===== src/rtl/prio_encoder_rr.sv =====
// Registered priority encoder, fixed (MSB-first) or round-robin order,
// with valid/ready handshake on both sides.
module prio_encoder_rr #(
    parameter int WIDTH = 8,
    parameter int IDX_W = $clog2(WIDTH)
) (
    input  logic             clk,
    input  logic             rst,
    input  logic             mode,
    input  logic [WIDTH-1:0] din,
    input  logic             din_valid,
    output logic             din_ready,
    output logic [IDX_W-1:0] dout,
    output logic             dout_none,
    output logic             dout_valid,
    input  logic             dout_ready
);

    logic [IDX_W-1:0] ptr_q, ptr_d;
    logic [IDX_W-1:0] dout_q, dout_d;
    logic             none_q, none_d;
    logic             valid_q, valid_d;
    logic [IDX_W-1:0] base;
    logic [IDX_W-1:0] grant;
    logic             found;
    logic             accept;
    int               idx;

    assign din_ready  = !valid_q || dout_ready;
    assign accept     = din_valid && din_ready;
    assign dout       = dout_q;
    assign dout_none  = none_q;
    assign dout_valid = valid_q;

    // Fixed priority is round-robin with the pointer pinned at 0.
    always_comb begin
        base  = mode ? ptr_q : '0;
        grant = '0;
        found = 1'b0;
        idx   = 0;
        for (int k = 1; k <= WIDTH; k++) begin
            idx = (int'(base) + WIDTH - k) % WIDTH;
            if (!found && din[IDX_W'(idx)]) begin
                found = 1'b1;
                grant = IDX_W'(idx);
            end
        end
    end

    always_comb begin
        ptr_d   = ptr_q;
        dout_d  = dout_q;
        none_d  = none_q;
        valid_d = valid_q;
        if (accept) begin
            valid_d = 1'b1;
            none_d  = !found;
            dout_d  = found ? grant : '0;
            if (found) begin
                ptr_d = grant;
            end
        end else if (dout_ready) begin
            valid_d = 1'b0;
        end
    end

    always_ff @(posedge clk or posedge rst) begin
        if (rst) begin
            ptr_q   <= '0;
            dout_q  <= '0;
            none_q  <= 1'b0;
            valid_q <= 1'b0;
        end else begin
            ptr_q   <= ptr_d;
            dout_q  <= dout_d;
            none_q  <= none_d;
            valid_q <= valid_d;
        end
    end

endmodule


===== config.mk =====
export PLATFORM = asap7
export DESIGN_NAME = prio_encoder_rr
export DESIGN_NICKNAME = d
export VERILOG_FILES = /design/src/rtl/prio_encoder_rr.sv
export SDC_FILE = /design/constraint.sdc
export NUM_CORES = 1
export LEC_CHECK = 0
export ABC_CLOCK_PERIOD_IN_PS = 970
export BUFFER_PORTS_ARGS = -buffer_cell BUFx4_ASAP7_75t_R
export CAP_MARGIN = 20
export CELL_PAD_IN_SITES_DETAIL_PLACEMENT = 1
export CELL_PAD_IN_SITES_GLOBAL_PLACEMENT = 1
export CORE_ASPECT_RATIO = 1.75
export CORE_MARGIN = 1.5
export CORE_UTILIZATION = 49
export CORNER = BC
export DETAILED_ROUTE_END_ITERATION = 12
export GPL_ROUTABILITY_DRIVEN = 0
export PLACE_DENSITY = 0.84
export SLEW_MARGIN = 5
export SYNTH_ARGS = -nofsm -noshare
export SYNTH_HDL_FRONTEND = slang
export SYNTH_SLANG_ARGS = --single-unit
export TNS_END_PERCENT = 30

===== constraint.sdc =====
# times in ps, capacitances in fF
create_clock -name clk -period 970 [get_ports clk]
set_input_delay 242.5 -clock clk [delete_from_list [all_inputs] [get_ports clk]]
set_output_delay 242.5 -clock clk [all_outputs]
set_load 1 [all_outputs]

## After elaboration in Yosys (flattened, before gate mapping)

Index checks and enable logic that the tools add are counted.

| word-level totals | value |
|---|---|
| output and inout bits | 6 |
| register bits after elaboration | 8 |
| bits of input ports | 13 |

| operators by class | value |
|---|---|
| reductions and logical operators | 20 |
| muxes and demuxes | 44 |
| magnitude comparators | 8 |
| add/sub/neg operators | 9 |

Operator list:

| kind | number |
|---|---|
| $lt 3x5->1 const B | 8 |
| $mux 3 | 10 |
| $mux 1 | 26 |
| $bmux 1 s3 | 8 |
| $sub 3x3->3 const B | 4 |
| $logic_not 1->1 | 9 |
| $logic_and 1x1->1 | 8 |
| $sub 3x1->3 const B | 2 |
| $sub 3x2->3 const B | 2 |
| $add 3x1->3 const B | 1 |
| $reduce_and 2->1 | 1 |
| $reduce_bool 2->1 | 1 |
| $logic_or 1x1->1 | 1 |

## Longest topological paths before layout

Gate-level depths: netlist of the first run.

| logic depth | value |
|---|---|
| word-level depth | 29 |
| depth in mapped cells | 11 |
| mapped depth without buffers | 9 |

## Worst setup path after synthesis of the first run

Ideal clock, no wire load.

| path | value |
|---|---|
| path kind | input to output |
| start | input port dout_ready |
| end | output port din_ready |
| setup slack | 456.1 ps |
| buffers on the path | 1 |
| arrival | 271.4 ps |
| required time | 727.5 ps |
| cell stages on the path | 2 |
| cells stage by stage | OR2x2 > BUFx2 |

| between the ends | value |
|---|---|
| cells in the longest elaborated chain, start to end | 1 |

RTL lines:

| element | line | source |
|---|---|---|
| from (decl) | 16 | `input logic dout_ready` |
| $logic_or 1x1->1 | 29 | `assign din_ready = !valid_q \|\| dout_ready;` |
| to (decl) | 12 | `output logic din_ready,` |

Every way passes these cells.

## Final worst setup path of the first run

Same ends and word-level chain as after synthesis.

==> summary.txt, run 1 <==
Outcome
  • Outcome: finished clean

Cells and area
  • Fin area: approximately 23 µm²
  • Synth-to-layout area growth: 16.16%
  • Share of layout cells above drive strength 1: between 30% and 40%
  • Fill count: between 300 and 400
  • Antenna Cells: 0
  • Final Instance Count excl. Fillers: 250
  • Layout Nets: roughly 210

Floorplan
  • Initial Util: between 50% and 60%
  • Die Y: approximately 11 µm
  • Area of the core: 38.49 µm²
  • Die X: around 7.8 µm
  • Row count: 30
  • Die area: a little under 90 µm²
  • Num ports: 19

Global route
  • Vias in the first global route: roughly 1700
  • Gr ovfl total: 0
  • GR Util All Layers: 7.212%
  • First-pass GRT wire length: 816 µm
  • Largest net degree at the start of global routing: 31

Detailed routing
  • First-pass detailed-route iteration total: 4
  • Drt drc: 0
  • Iteration-0 DRC Markers: 46
  • Drt wl/cell: a little over 2 µm
  • Post-Route WL: between 500 and 600 µm
  • Routed via count: approximately 1700
  • Average vias per placed instance: 6.808
  • Post-DRT Antenna Nets: 0

Placement
  • Port-buffer cells: 18
  • Placed cells: 247
  • HPWL Detailed: ~450 µm
  • Placed instance area: roughly 23 µm²

Power
  • Sequential Power Share: between 10% and 20%
  • Power Total: just over 0.2 mW
  • Switching share of power: between 40% and 50%
  • Cell-internal power: 0.1050 mW
  • Peak VDD IR: around 2.2 mV
  • Clock share of power: about 4.2%
  • Power Density: 9052 mW/mm²
  • Leak: about 12 nW
  • Sw Pwr: just over 0.1 mW
  • Power share of the combinational group: approximately 81%

Setup path
  • Critical path arrival: around 300 ps
  • Reg2reg end: ptr_q[0]
  • CP Max Fanout: 3
  • Worst Path Required: between 700 and 800 ps
  • Worst R2R Path Depth: 9
  • R2r setup slk: between 600 and 700 ps
  • Slowest CP cell: BUFx4
  • Worst r2r src: ptr_q[0]
  • Critical Path Start Type: input pin
  • Crit-path cells: BUFx4, OR2x2, BUFx4
  • Crit path top cell by count: BUFx4
  • Crit-path max cell delay: roughly 19 ps
  • Setup crit end kind: primary output
  • CP Class: in2out

Timing
  • Final Max Tran Viols: 0
  • Slew @ Worst Pin: between 80 and 90 ps
  • Final setup fails: 0
  • Fmax: between 1500 and 2000 MHz
  • Final TNS setup: 0 ps
  • Hold_ws: about 41 ps
  • Unrepaired setup endpoints after global routing: no
  • Final Cycle Share: between 50 and 60%
  • Max-slew headroom: between 70 and 80%
  • Crit path time final: about 540 ps
  • Clock Skew: 1.686 ps
  • Final Hold Fails: 0

Hold path
  • Min-Delay Endpoint: dout[1]
  • Type of the worst min-delay path: reg2reg
  • Worst hold stages: 1
  • HP Start: dout[1]

Logic synthesis
  • Synthesized instance count: about 170
  • Biggest area consumer among synthesized cells: DFFASRHQNx1
  • Synth top area cells: DFFASRHQNx1 15%, OA21x2 6.8%, OA211x2 6.6%, AO221x1 6.0%, NAND2x1 5.8%
  • Synth cell types: 37
  • Synth warnings: 1
  • FF+latch count, synth: 8
  • Cell area after synthesis: 19.58 µm²
  • Post-synthesis sequential area ratio: around 15%
  • Synth Area per Inst: ~0.11 µm²
  • Share of the synthesized area in the top cell type: about 15%

Clocking
  • Clock sink count: 8
  • Skew-Pair Late Insertion Delay: roughly 28 ps
  • H-tree levels: 1
  • Resize count post-CTS: 0
  • Clock transition at path regs: 12 ps
  • Clock buffer depth: 2
  • CTS tree: done
  • Post-CTS setup repair buffer count: 0
  • CTS root buf: BUFx2
  • Total clock buffers created by CTS: 3
  • Hold-fix buffers, CTS: 0

Flow run
  • Max cap viols: 0
[placed cells by master, fill, tap and decap left out, drive strengths merged, types with 5 or more instances in the layout]
| cell type | netlist | layout |
|---|---|---|
| NAND2 | 13 | 13 |
| NOR2 | 7 | 7 |
| AO221 | 8 | 8 |
| OR3 | 11 | 11 |
| NOR3 | 5 | 5 |
| OA211 | 11 | 11 |
| INV | 18 | 18 |
| AO21 | 9 | 9 |
| OR2 | 7 | 7 |
| OA21 | 13 | 13 |
| BUF | 9 | 21 |
| AOI21 | 7 | 7 |
| TIEHI | 1 | 8 |
| OR4 | 7 | 7 |
| AND3 | 11 | 11 |
| AND2 | 6 | 6 |
| DFFASRHQN | 8 | 8 |
[final cells by class]
| class | count | area [µm²] | area share [%] |
|---|---|---|---|
| Tie cell | 8 | 0.3499 | 1.538 |
| Tap cell | 60 | 1.750 | 7.692 |
| Multi-Input combinational cell | 135 | 14.73 | 64.74 |
| Inverter | 18 | 0.8311 | 3.654 |
| Timing Repair Buffer | 18 | 1.837 | 8.077 |
| Clock buffer | 3 | 0.2187 | 0.9615 |
| Sequential cell | 8 | 3.033 | 13.33 |
[power groups by stage]
stage | combinational [mW] | clock (mW) | sequential, mW
floorplan | 0.153 | 0 | 0.0242
global placement | 0.163 | 0 | 0.0305
detailed placement | 0.166 | 0 | 0.0304
CTS | 0.166 | 0.00858 | 0.0303
global route | 0.172 | 0.00897 | 0.0307
finish | 0.167 | 0.00858 | 0.0303
[sequential cells by signal, indices dropped and copies added, names as in the netlist]
register,count
dout,3
ptr_q,3
dout_none,1
dout_valid,1
[how the worst max path moves through the flow]
stage / start / to / slack [ps] / cells past startpoint
finish: dout_ready / din_ready / 431 / 3
global route: dout_ready / din_ready / 430 / 3
CTS: dout_ready / din_ready / 431 / 3
detailed placement: mode / ptr_q[0] / 425 / 10
global placement: mode / ptr_q[0] / 431 / 10
floorplan: dout_ready / din_ready / 456 / 2
[layer usage]
layer	vias to the layer above	wire [µm]	share of wire [%]	global-route usage, %
M7	-	0	0	0
M6	0	0	0	0
M5	0	11	2.1	1.560
M4	12	28	5.4	1.330
M3	79	334	64	19.75
M2	943	144	28	11.12
M1	668	-	-	-
[cell usage after synthesis]
cell type,n
AO32x1,2
AND2x2,5
NAND3x1,1
OR4x1,7
AND3x1,11
AOI21x1,7
AO21x1,8
AOI211x1,2
OR2x2,7
AO21x2,1
OA31x2,1
INVx1,15
NAND2x1,13
AOI22x1,1
OA21x2,13
BUFx2,3
BUFx3,2
DFFASRHQNx1,8
OAI21x1,1
AO22x2,1
OA33x2,2
NOR3x1,5
NOR2x1,7
OAI22x1,3
AO22x1,1
OR5x1,1
AO221x1,8
TIEHIx1,1
BUFx4f,1
INVx2,3
OR3x1,11
BUFx6f,3
AND4x1,1
AND2x4,1
XNOR2x1,1
XOR2x2,2
OA211x2,11
[cells by family (layout without fill, tap and decap cells)]
group / after synthesis / after routing / synth area share, %
AO/OA/AOI/OAI: 62 / 62 / 38.12
XOR/XNOR: 3 / 3 / 2.532
buffers and inverters: 27 / 39 / 9.084
flip-flops: 8 / 8 / 15.49
other: 1 / 8 / 0.2234
AND/OR/NAND/NOR: 70 / 70 / 34.55
[stage by stage]
stage          setup slack [ps]  util [%]
6_report                  430.9     59.09
5_1_grt                   429.9     59.09
3_5_place_dp              425.1     58.52
4_1_cts                   430.7     59.09
3_3_place_gp              431.0     58.52
2_1_floorplan             456.1         -
[critical path, delay by kind of cell]
family / cells / cell delay (ps)
buf+inv: 2 / 35
simple gates: 1 / 19
Power figures use the tool's default switching activity.
==> run 2, diff against run 1 <==
Settings changed: ABC_AREA from default to 1, ABC_CLOCK_PERIOD_IN_PS 970 to 480, CORE_UTILIZATION 49 to 42, PLACE_DENSITY 0.84 to 0.76.
Clock period 970 ps to 480 ps, I/O delays scaled along.
==> run 2 against run 1 <==
Non-clock buffer count stayed put. Cell count is 16% higher. Largest cell class unchanged. Global-route usage is 1.6 points lower. Via count is 7.7% lower. Synthesized cell count is 16% higher. Combinational power is 130% higher. Largest power group unchanged. Routed wire length is 9.8% lower. Sequential share of layout area is 1.7 points lower. Utilization is 9.0 points lower.
==> summary.txt, run 2 <==
Detailed routing
  • Drt wl/cell: 1.605 µm (-23%)
  • First-pass detailed-route iteration total: 2 (-2)
  • Routed via count: 1571 (-7.7%)
  • M4 wire length: 11 µm (-61%)
  • WL M3: 300 µm (-10%)
  • Average vias per placed instance: 5.399 (-21%)
  • WL M2: 139 µm (-3.5%)
  • Drt drc: 0 (unchanged)
  • Iteration-0 DRC Markers: 18 (-61%)
  • Post-Route WL: 467 µm (-9.8%)
  • Post-DRT Antenna Nets: 0 (unchanged)

Power
  • Leak: 14.38 nW (+16%)
  • Power Density: 17780 mW/mm² (+96%)
  • Peak VDD IR: 5.915 mV (+170%)

Logic synthesis
  • Post-synthesis sequential area ratio: 13.44% (-2.1 points)
  • Fraction of the mapped netlist area in adder cells: 0% (unchanged)
  • Biggest area consumer among synthesized cells: NAND2x1
  • FF+latch count, synth: 8 (unchanged)
  • Simple logic cell fraction of the synthesized area: 41.99% (+7.4 points)
  • Synthesized instance count: 198 (+16%)
  • Synth top cells by count: 43 x NAND2x1, 28 x INVx1, 24 x OAI21x1
  • Largest family of logic cells by synthesized area: simple AND/OR/NAND/NOR gates
  • Synth Area per Inst: 0.1140 µm² (-0.45%)
  • Synth top area cells: NAND2x1 17%, DFFASRHQNx1 13%, OAI21x1 12%, AOI21x1 11%, NOR2x1 6.6%
  • Cell area after synthesis: 22.57 µm² (+15%)
  • Top-count cell post-synth: NAND2x1
  • Synth warnings: 1 (unchanged)
  • Primary FF master, synth: DFFASRHQNx1
  • Share of the synthesized area in the top cell type: 16.67% (+1.2 points)
  • Synth cell types: 26 (-30%)
  • Compound-Gate Fraction of Synth Area: 29.13% (-9.0 points)
  • XOR/XNOR Fraction of Synth Area: 3.553% (+1.0 points)
  • Async set-reset flop share out of synthesis: 100.0% (unchanged)

Cells and area
  • Fin area: 26.10 µm² (+15%)
  • Synth-to-layout area growth: 15.63%
  • Commonest non-fill, non-tap cell in the layout: NAND2x1
  • Commonest cells after routing, fill and taps aside: 43 x NAND2x1, 28 x INVx1, 24 x OAI21x1
  • Layout Nets: 236 (+15%)
  • Share of layout cells above drive strength 1: 24.43% (-11 points)
  • Antenna Cells: 0 (unchanged)

Floorplan
  • Row count: 35 (+17%)
  • Initial Util: 43.36% (-7.5 points)
  • Die Y: 12.70 µm (+12%)
  • Die area: 108.4 µm² (+23%)
  • Die X: 8.541 µm (+9.8%)
  • Num ports: 19 (unchanged)
  • Area of the core: 52.05 µm² (+35%)

Clocking
  • CTS root buf: BUFx2
  • Total clock buffers created by CTS: 3 (unchanged)
  • Skew-Pair Late Insertion Delay: 28 ps (about the same)
  • H-tree levels: 1 (unchanged)
  • Clock sink count: 8 (unchanged)
  • Clock transition at path regs: 11 ps (about the same)
  • Resize count post-CTS: 0 (unchanged)
  • CTS tree: done
  • Post-CTS setup repair buffer count: 0 (unchanged)
  • Hold-fix buffers, CTS: 0 (unchanged)
  • Clock buffer depth: 2 (unchanged)

Setup path
  • Setup crit end kind: flop
  • Slowest CP cell: XOR2x2
  • Crit-path max cell delay: 54 ps (+34 ps)
  • Crit-path cells: BUFx4, NAND2x1, XOR2x2, NOR2x1, OAI21x1, NAND2x2, NOR2x2, NAND2x1, OR2x2, AND2x2, NAND3x1, OAI21x1, AOI21x1
  • CP Max Fanout: 11 (+8)
  • CP Class: in2reg
  • Worst Path Required: 493 ps (-234 ps)
  • Critical Path Start Type: input pin
  • Critical path arrival: 403 ps (+107 ps)

Timing
  • Max-slew headroom: 68.71% (-4.2 points)
  • Crit path time final: around 400 ps
  • Unrepaired setup endpoints after global routing: no
  • Clock Skew: 1.664 ps (-0.02257 ps)
  • Fmax: approximately 2600 MHz
  • Final Max Tran Viols: 0 (unchanged)
  • Final setup fails: 0 (unchanged)
  • Final Hold Fails: 0 (unchanged)
  • Final Cycle Share: around four fifths
  • Final TNS setup: 0 ps (unchanged)
  • Slew @ Worst Pin: 100.1 ps (+13.59 ps)

Global route
  • First-pass GRT wire length: 771 µm (-5.5%)
  • Gr ovfl total: 0 (unchanged)
  • GR Util All Layers: 5.590% (-1.6 points)
  • Largest net degree at the start of global routing: 14 (-55%)
  • Vias in the first global route: 1678 (-3.5%)

Flow run
  • Max cap viols: 0 (unchanged)

Placement
  • Placed instance area: 25.88 µm² (+15%)
  • Port-buffer cells: 18 (unchanged)
  • HPWL Detailed: 426.7 µm (-5.3%)

Hold path
  • Type of the worst min-delay path: reg2reg

Outcome
  • Outcome: finished clean
[run 2: changes by cell type after synthesis, moves of 5 or more]
cell     before  now
AND3x1       11    0
INVx1        15   28
OR2x2         7    1
OA211x2      11    0
NAND3x1       1    9
OA21x2       13    5
OAI21x1       1   24
OR3x1        11    0
NOR2x1        7   17
AO221x1       8    0
NAND2x2       0    5
OR4x1         7    0
AOI21x1       7   22
NAND2x1      13   43
[run 2: worst max-delay path: cells and delay by family]
kind	cells	cell delay, ps
XOR/XNOR	1	54
AND/OR/NAND/NOR	8	155
buffers and inverters	1	25
AO/OA/AOI/OAI	3	40
[run 2: layout make-up]
| type | instances | area (µm²) |
|---|---|---|
| inverters | 34 | 1.764 |
| clock buffers | 3 | 0.2187 |
| repair buffers | 18 | 1.837 |
| fillers | 417 | 25.95 |
| well taps | 70 | 2.041 |
| multi-input cells | 150 | 16.85 |
| tie cells | 8 | 0.3499 |
| flip-flops and latches | 8 | 3.033 |
[run 2: where the power goes]
part	total (mW)	leakage, nW	switching, mW	internal, mW
clock network	0.0171	0.130	0.00869	0.00838
logic	0.392	13.3	0.258	0.134
registers	0.0553	0.965	0.0149	0.0404
[run 2: final timing paths]
check	start	to	slack (ps)	depth (start not counted)
setup / recovery	mode	ptr_q[1]	90	13
hold / removal	dout[1]	dout[1]	49	3
setup reg to reg	ptr_q[1]	ptr_q[1]	139	13
hold reg to reg	dout[1]	dout[1]	49	3
max in group asynchronous	rst	ptr_q[1]	364	2
min in group asynchronous	rst	dout_valid	107	2
[run 2: through the flow]
stage | cells | power, mW | hold slack [ps] | setup slack, ps | util (%)
2_1_floorplan | 205 | 0.4122 | 48.31 | 127.3 | -
3_3_place_gp | 288 | 0.4489 | 47.68 | 62.83 | 49.72
3_5_place_dp | 288 | 0.4501 | 48.09 | 63.38 | 49.72
4_1_cts | 291 | 0.4675 | 48.56 | 91.49 | 50.14
5_1_grt | 291 | 0.4848 | 50.23 | 80.35 | 50.14
6_report | 291 | 0.4641 | 48.88 | 89.82 | 50.14
[run 2: cell families (layout without fill, tap and decap cells)]
kind of cell	Yosys count	in the layout
AO/OA/AOI/OAI	58	58
AND/OR/NAND/NOR	87	87
buffers and inverters	39	55
other	1	8
flip-flops	8	8
XOR/XNOR	5	5
[run 2: routing by layer]
metal	vias to the layer above	track usage (%)	share of wire, %
M7	-	0	0
M6	0	0	0
M5	0	1.359	3.4
M4	15	0.9796	2.4
M3	31	14.56	64
M2	864	9.177	30
M1	661	-	-
==> run 3, diff against run 2 <==
Settings changed: ABC_AREA 1 to 0, ABC_CLOCK_PERIOD_IN_PS 480 to 390, CORE_UTILIZATION 42 to 45, PLACE_DENSITY 0.76 to 0.78.
Clock period 480 ps to 390 ps, I/O delays scaled along.
==> run 3 against run 2 <==
Non-clock buffer count is 4 higher. Routed wire length rose by 18%. Utilization increased by 5.7 points.
==> summary.txt, run 3 (same netlist as run 1, synthesis figures left out) <==
Outcome
  • Outcome: finished clean

Clocking
  • H-tree levels: 1 (unchanged)
  • CTS root buf: BUFx2
  • CTS tree: done
  • Total clock buffers created by CTS: 3 (unchanged)
  • Skew-Pair Late Insertion Delay: 28 ps (about the same)
  • Clock buffer depth: 2 (unchanged)
  • Clock sink count: 8 (unchanged)
  • Post-CTS setup repair buffer count: 0 (unchanged)
  • Resize count post-CTS: 0 (unchanged)
  • Hold-fix buffers, CTS: 0 (unchanged)
  • Clock transition at path regs: 12 ps (about the same)

Timing
  • Final TNS setup: 0 ps (unchanged)
  • Hold_ws: 39.79 ps (-9.095 ps)
  • Unrepaired setup endpoints after global routing: no
  • Slack of the critical path: 38.52 ps (-51.29 ps)
  • Fmax: approximately 2800 MHz
  • Clock Skew: 1.930 ps (+0.2663 ps)
  • Crit path time final: ~350 ps
  • Final Hold Fails: 0 (unchanged)
  • Final Max Tran Viols: 0 (unchanged)
  • Final setup fails: 0 (unchanged)
  • Slew @ Worst Pin: 80.41 ps (-19.72 ps)
  • Final Cycle Share: around 90%
  • Max-slew headroom: 74.87% (+6.2 points)

Setup path
  • Critical path arrival: 366 ps (-37 ps)
  • Worst r2r src: ptr_q[1]
  • Crit-path cells: BUFx4, BUFx6f, AND2x2, OR3x1, OA211x2, OR5x1, OR4x1, OA21x2, NOR2x1, AO21x2
  • Worst R2R Path Depth: 9 (-4)
  • CP delay by family, top: simple AND/OR/NAND/NOR gates
  • Crit path buffers/inverters: 2 (+1)
  • CP startpoint: mode
  • CP Max Fanout: 20 (+9)
  • Crit-path max cell delay: 42 ps (-12 ps)
  • CP Class: in2reg
  • R2r setup slk: 51 ps (-87 ps)
  • Setup crit end kind: flop
  • Critical Path Start Type: input pin
  • Logic depth of the worst path, buffers included: 10 (-3)
  • Worst Path Required: 404 ps (-89 ps)
  • Slowest CP cell: OR5x1

Floorplan
  • Row count: 31 (-11%)
  • Num ports: 19 (unchanged)
  • Initial Util: 47.09% (+3.7 points)
  • Die Y: 11.73 µm (-7.6%)
  • Die area: 93.64 µm² (-14%)
  • Area of the core: 41.58 µm² (-20%)
  • Die X: 7.986 µm (-6.5%)

Detailed routing
  • Average vias per placed instance: 6.762 (+25%)
  • Drt drc: 0 (unchanged)
  • First-pass detailed-route iteration total: 4 (+2)
  • Drt wl/cell: 2.145 µm (+34%)
  • Post-DRT Antenna Nets: 0 (unchanged)
  • Post-Route WL: 549 µm (+18%)
  • Iteration-0 DRC Markers: 61 (+43)
  • Routed via count: 1731 (+10%)

Hold path
  • Type of the worst min-delay path: reg2reg
  • HP Start: dout[1]
  • Worst hold stages: 1 (-2)

Cells and area
  • Commonest cells after routing, fill and taps aside: 18 x BUFx4, 15 x INVx1, 13 x NAND2x1, 13 x OA21x2
  • Commonest non-fill, non-tap cell in the layout: BUFx4
  • Synth-to-layout area growth: 18.54%
  • Fill count: 354 (-15%)
  • Layout Nets: 209 (-11%)
  • Final core occ: 55.82% (+5.7 points)
  • FF/Latch Area: 3.033 µm² (unchanged)
  • Antenna Cells: 0 (unchanged)
  • Share of layout cells above drive strength 1: 37.11% (+13 points)
  • Multi-input logic area: 14.73 µm² (-13%)

Power
  • Leak: 12.81 nW (-11%)
  • Peak VDD IR: 6.271 mV (+6.0%)
  • Power Total: 0.5243 mW (+13%)
  • Power Density: 22590 mW/mm² (+27%)

Global route
  • GR Util All Layers: 7.192% (+1.6 points)
  • First-pass GRT wire length: 872 µm (+13%)
  • Vias in the first global route: 1750 (+4.3%)
  • Largest net degree at the start of global routing: 21 (+7)
  • Gr ovfl total: 0 (unchanged)

Flow run
  • Max cap viols: 0 (unchanged)

Placement
  • Port-buffer cells: 18 (unchanged)
  • HPWL Detailed: 479.1 µm (+12%)
  • Setup WS pre-CTS: 12.53 ps (-50.85 ps)
[run 3: cell count changes in the layout (fill, tap and decap cells not counted), sizes merged, moves of 14 or more]
| cell | change |
|---|---|
| OAI21 | -23 |
| NAND2 | -35 |
| AOI21 | -15 |
| NOR2 | -14 |
| INV | -16 |
[run 3: cell type report]
type / count / area share [%]
multi-input cells: 135 / 63.44
flip-flops and latches: 8 / 13.07
repair buffers: 22 / 9.673
well taps: 62 / 7.789
inverters: 18 / 3.580
tie cells: 8 / 1.508
clock buffers: 3 / 0.9422
[run 3: final timing paths]
check / end
min in group asynchronous: ptr_q[1]
max in group asynchronous: dout_valid
worst min register to register: dout[1]
worst max-delay path: ptr_q[0]
worst min-delay path: dout[1]
worst max register to register: ptr_q[0]
[run 3: worst reg2reg max path, delay by kind of cell (launching register included)]
kind	cells	stage delay, ps
AO/OA/AOI/OAI	3	75
buffers and inverters	1	27
AND/OR/NAND/NOR	5	152
flip-flops	1	73
[run 3: power by group]
| part | internal (mW) | switching (mW) |
|---|---|---|
| registers | 0.0487 | 0.0208 |
| logic | 0.210 | 0.225 |
| clock network | 0.0103 | 0.0103 |
[run 3: layer usage]
| metal | global-route usage (%) | wire length (µm) | vias to the layer above | share of wire, % |
|---|---|---|---|---|
| M3 | 19.80 | 356 | 78 | 65 |
| M5 | 2.006 | 15 | 0 | 2.7 |
| M1 | - | - | 676 | - |
| M6 | 0 | 0 | 0 | 0 |
| M4 | 1.193 | 22 | 13 | 4.0 |
| M7 | 0 | 0 | - | 0 |
| M2 | 10.70 | 155 | 964 | 28 |
[run 3: through the flow]
step | area [µm²] | cells
5_1_grt | 23.21 | 256
2_1_floorplan | 19.89 | 178
3_5_place_dp | 22.99 | 253
3_3_place_gp | 22.99 | 253
4_1_cts | 23.21 | 256
6_report | 23.21 | 256
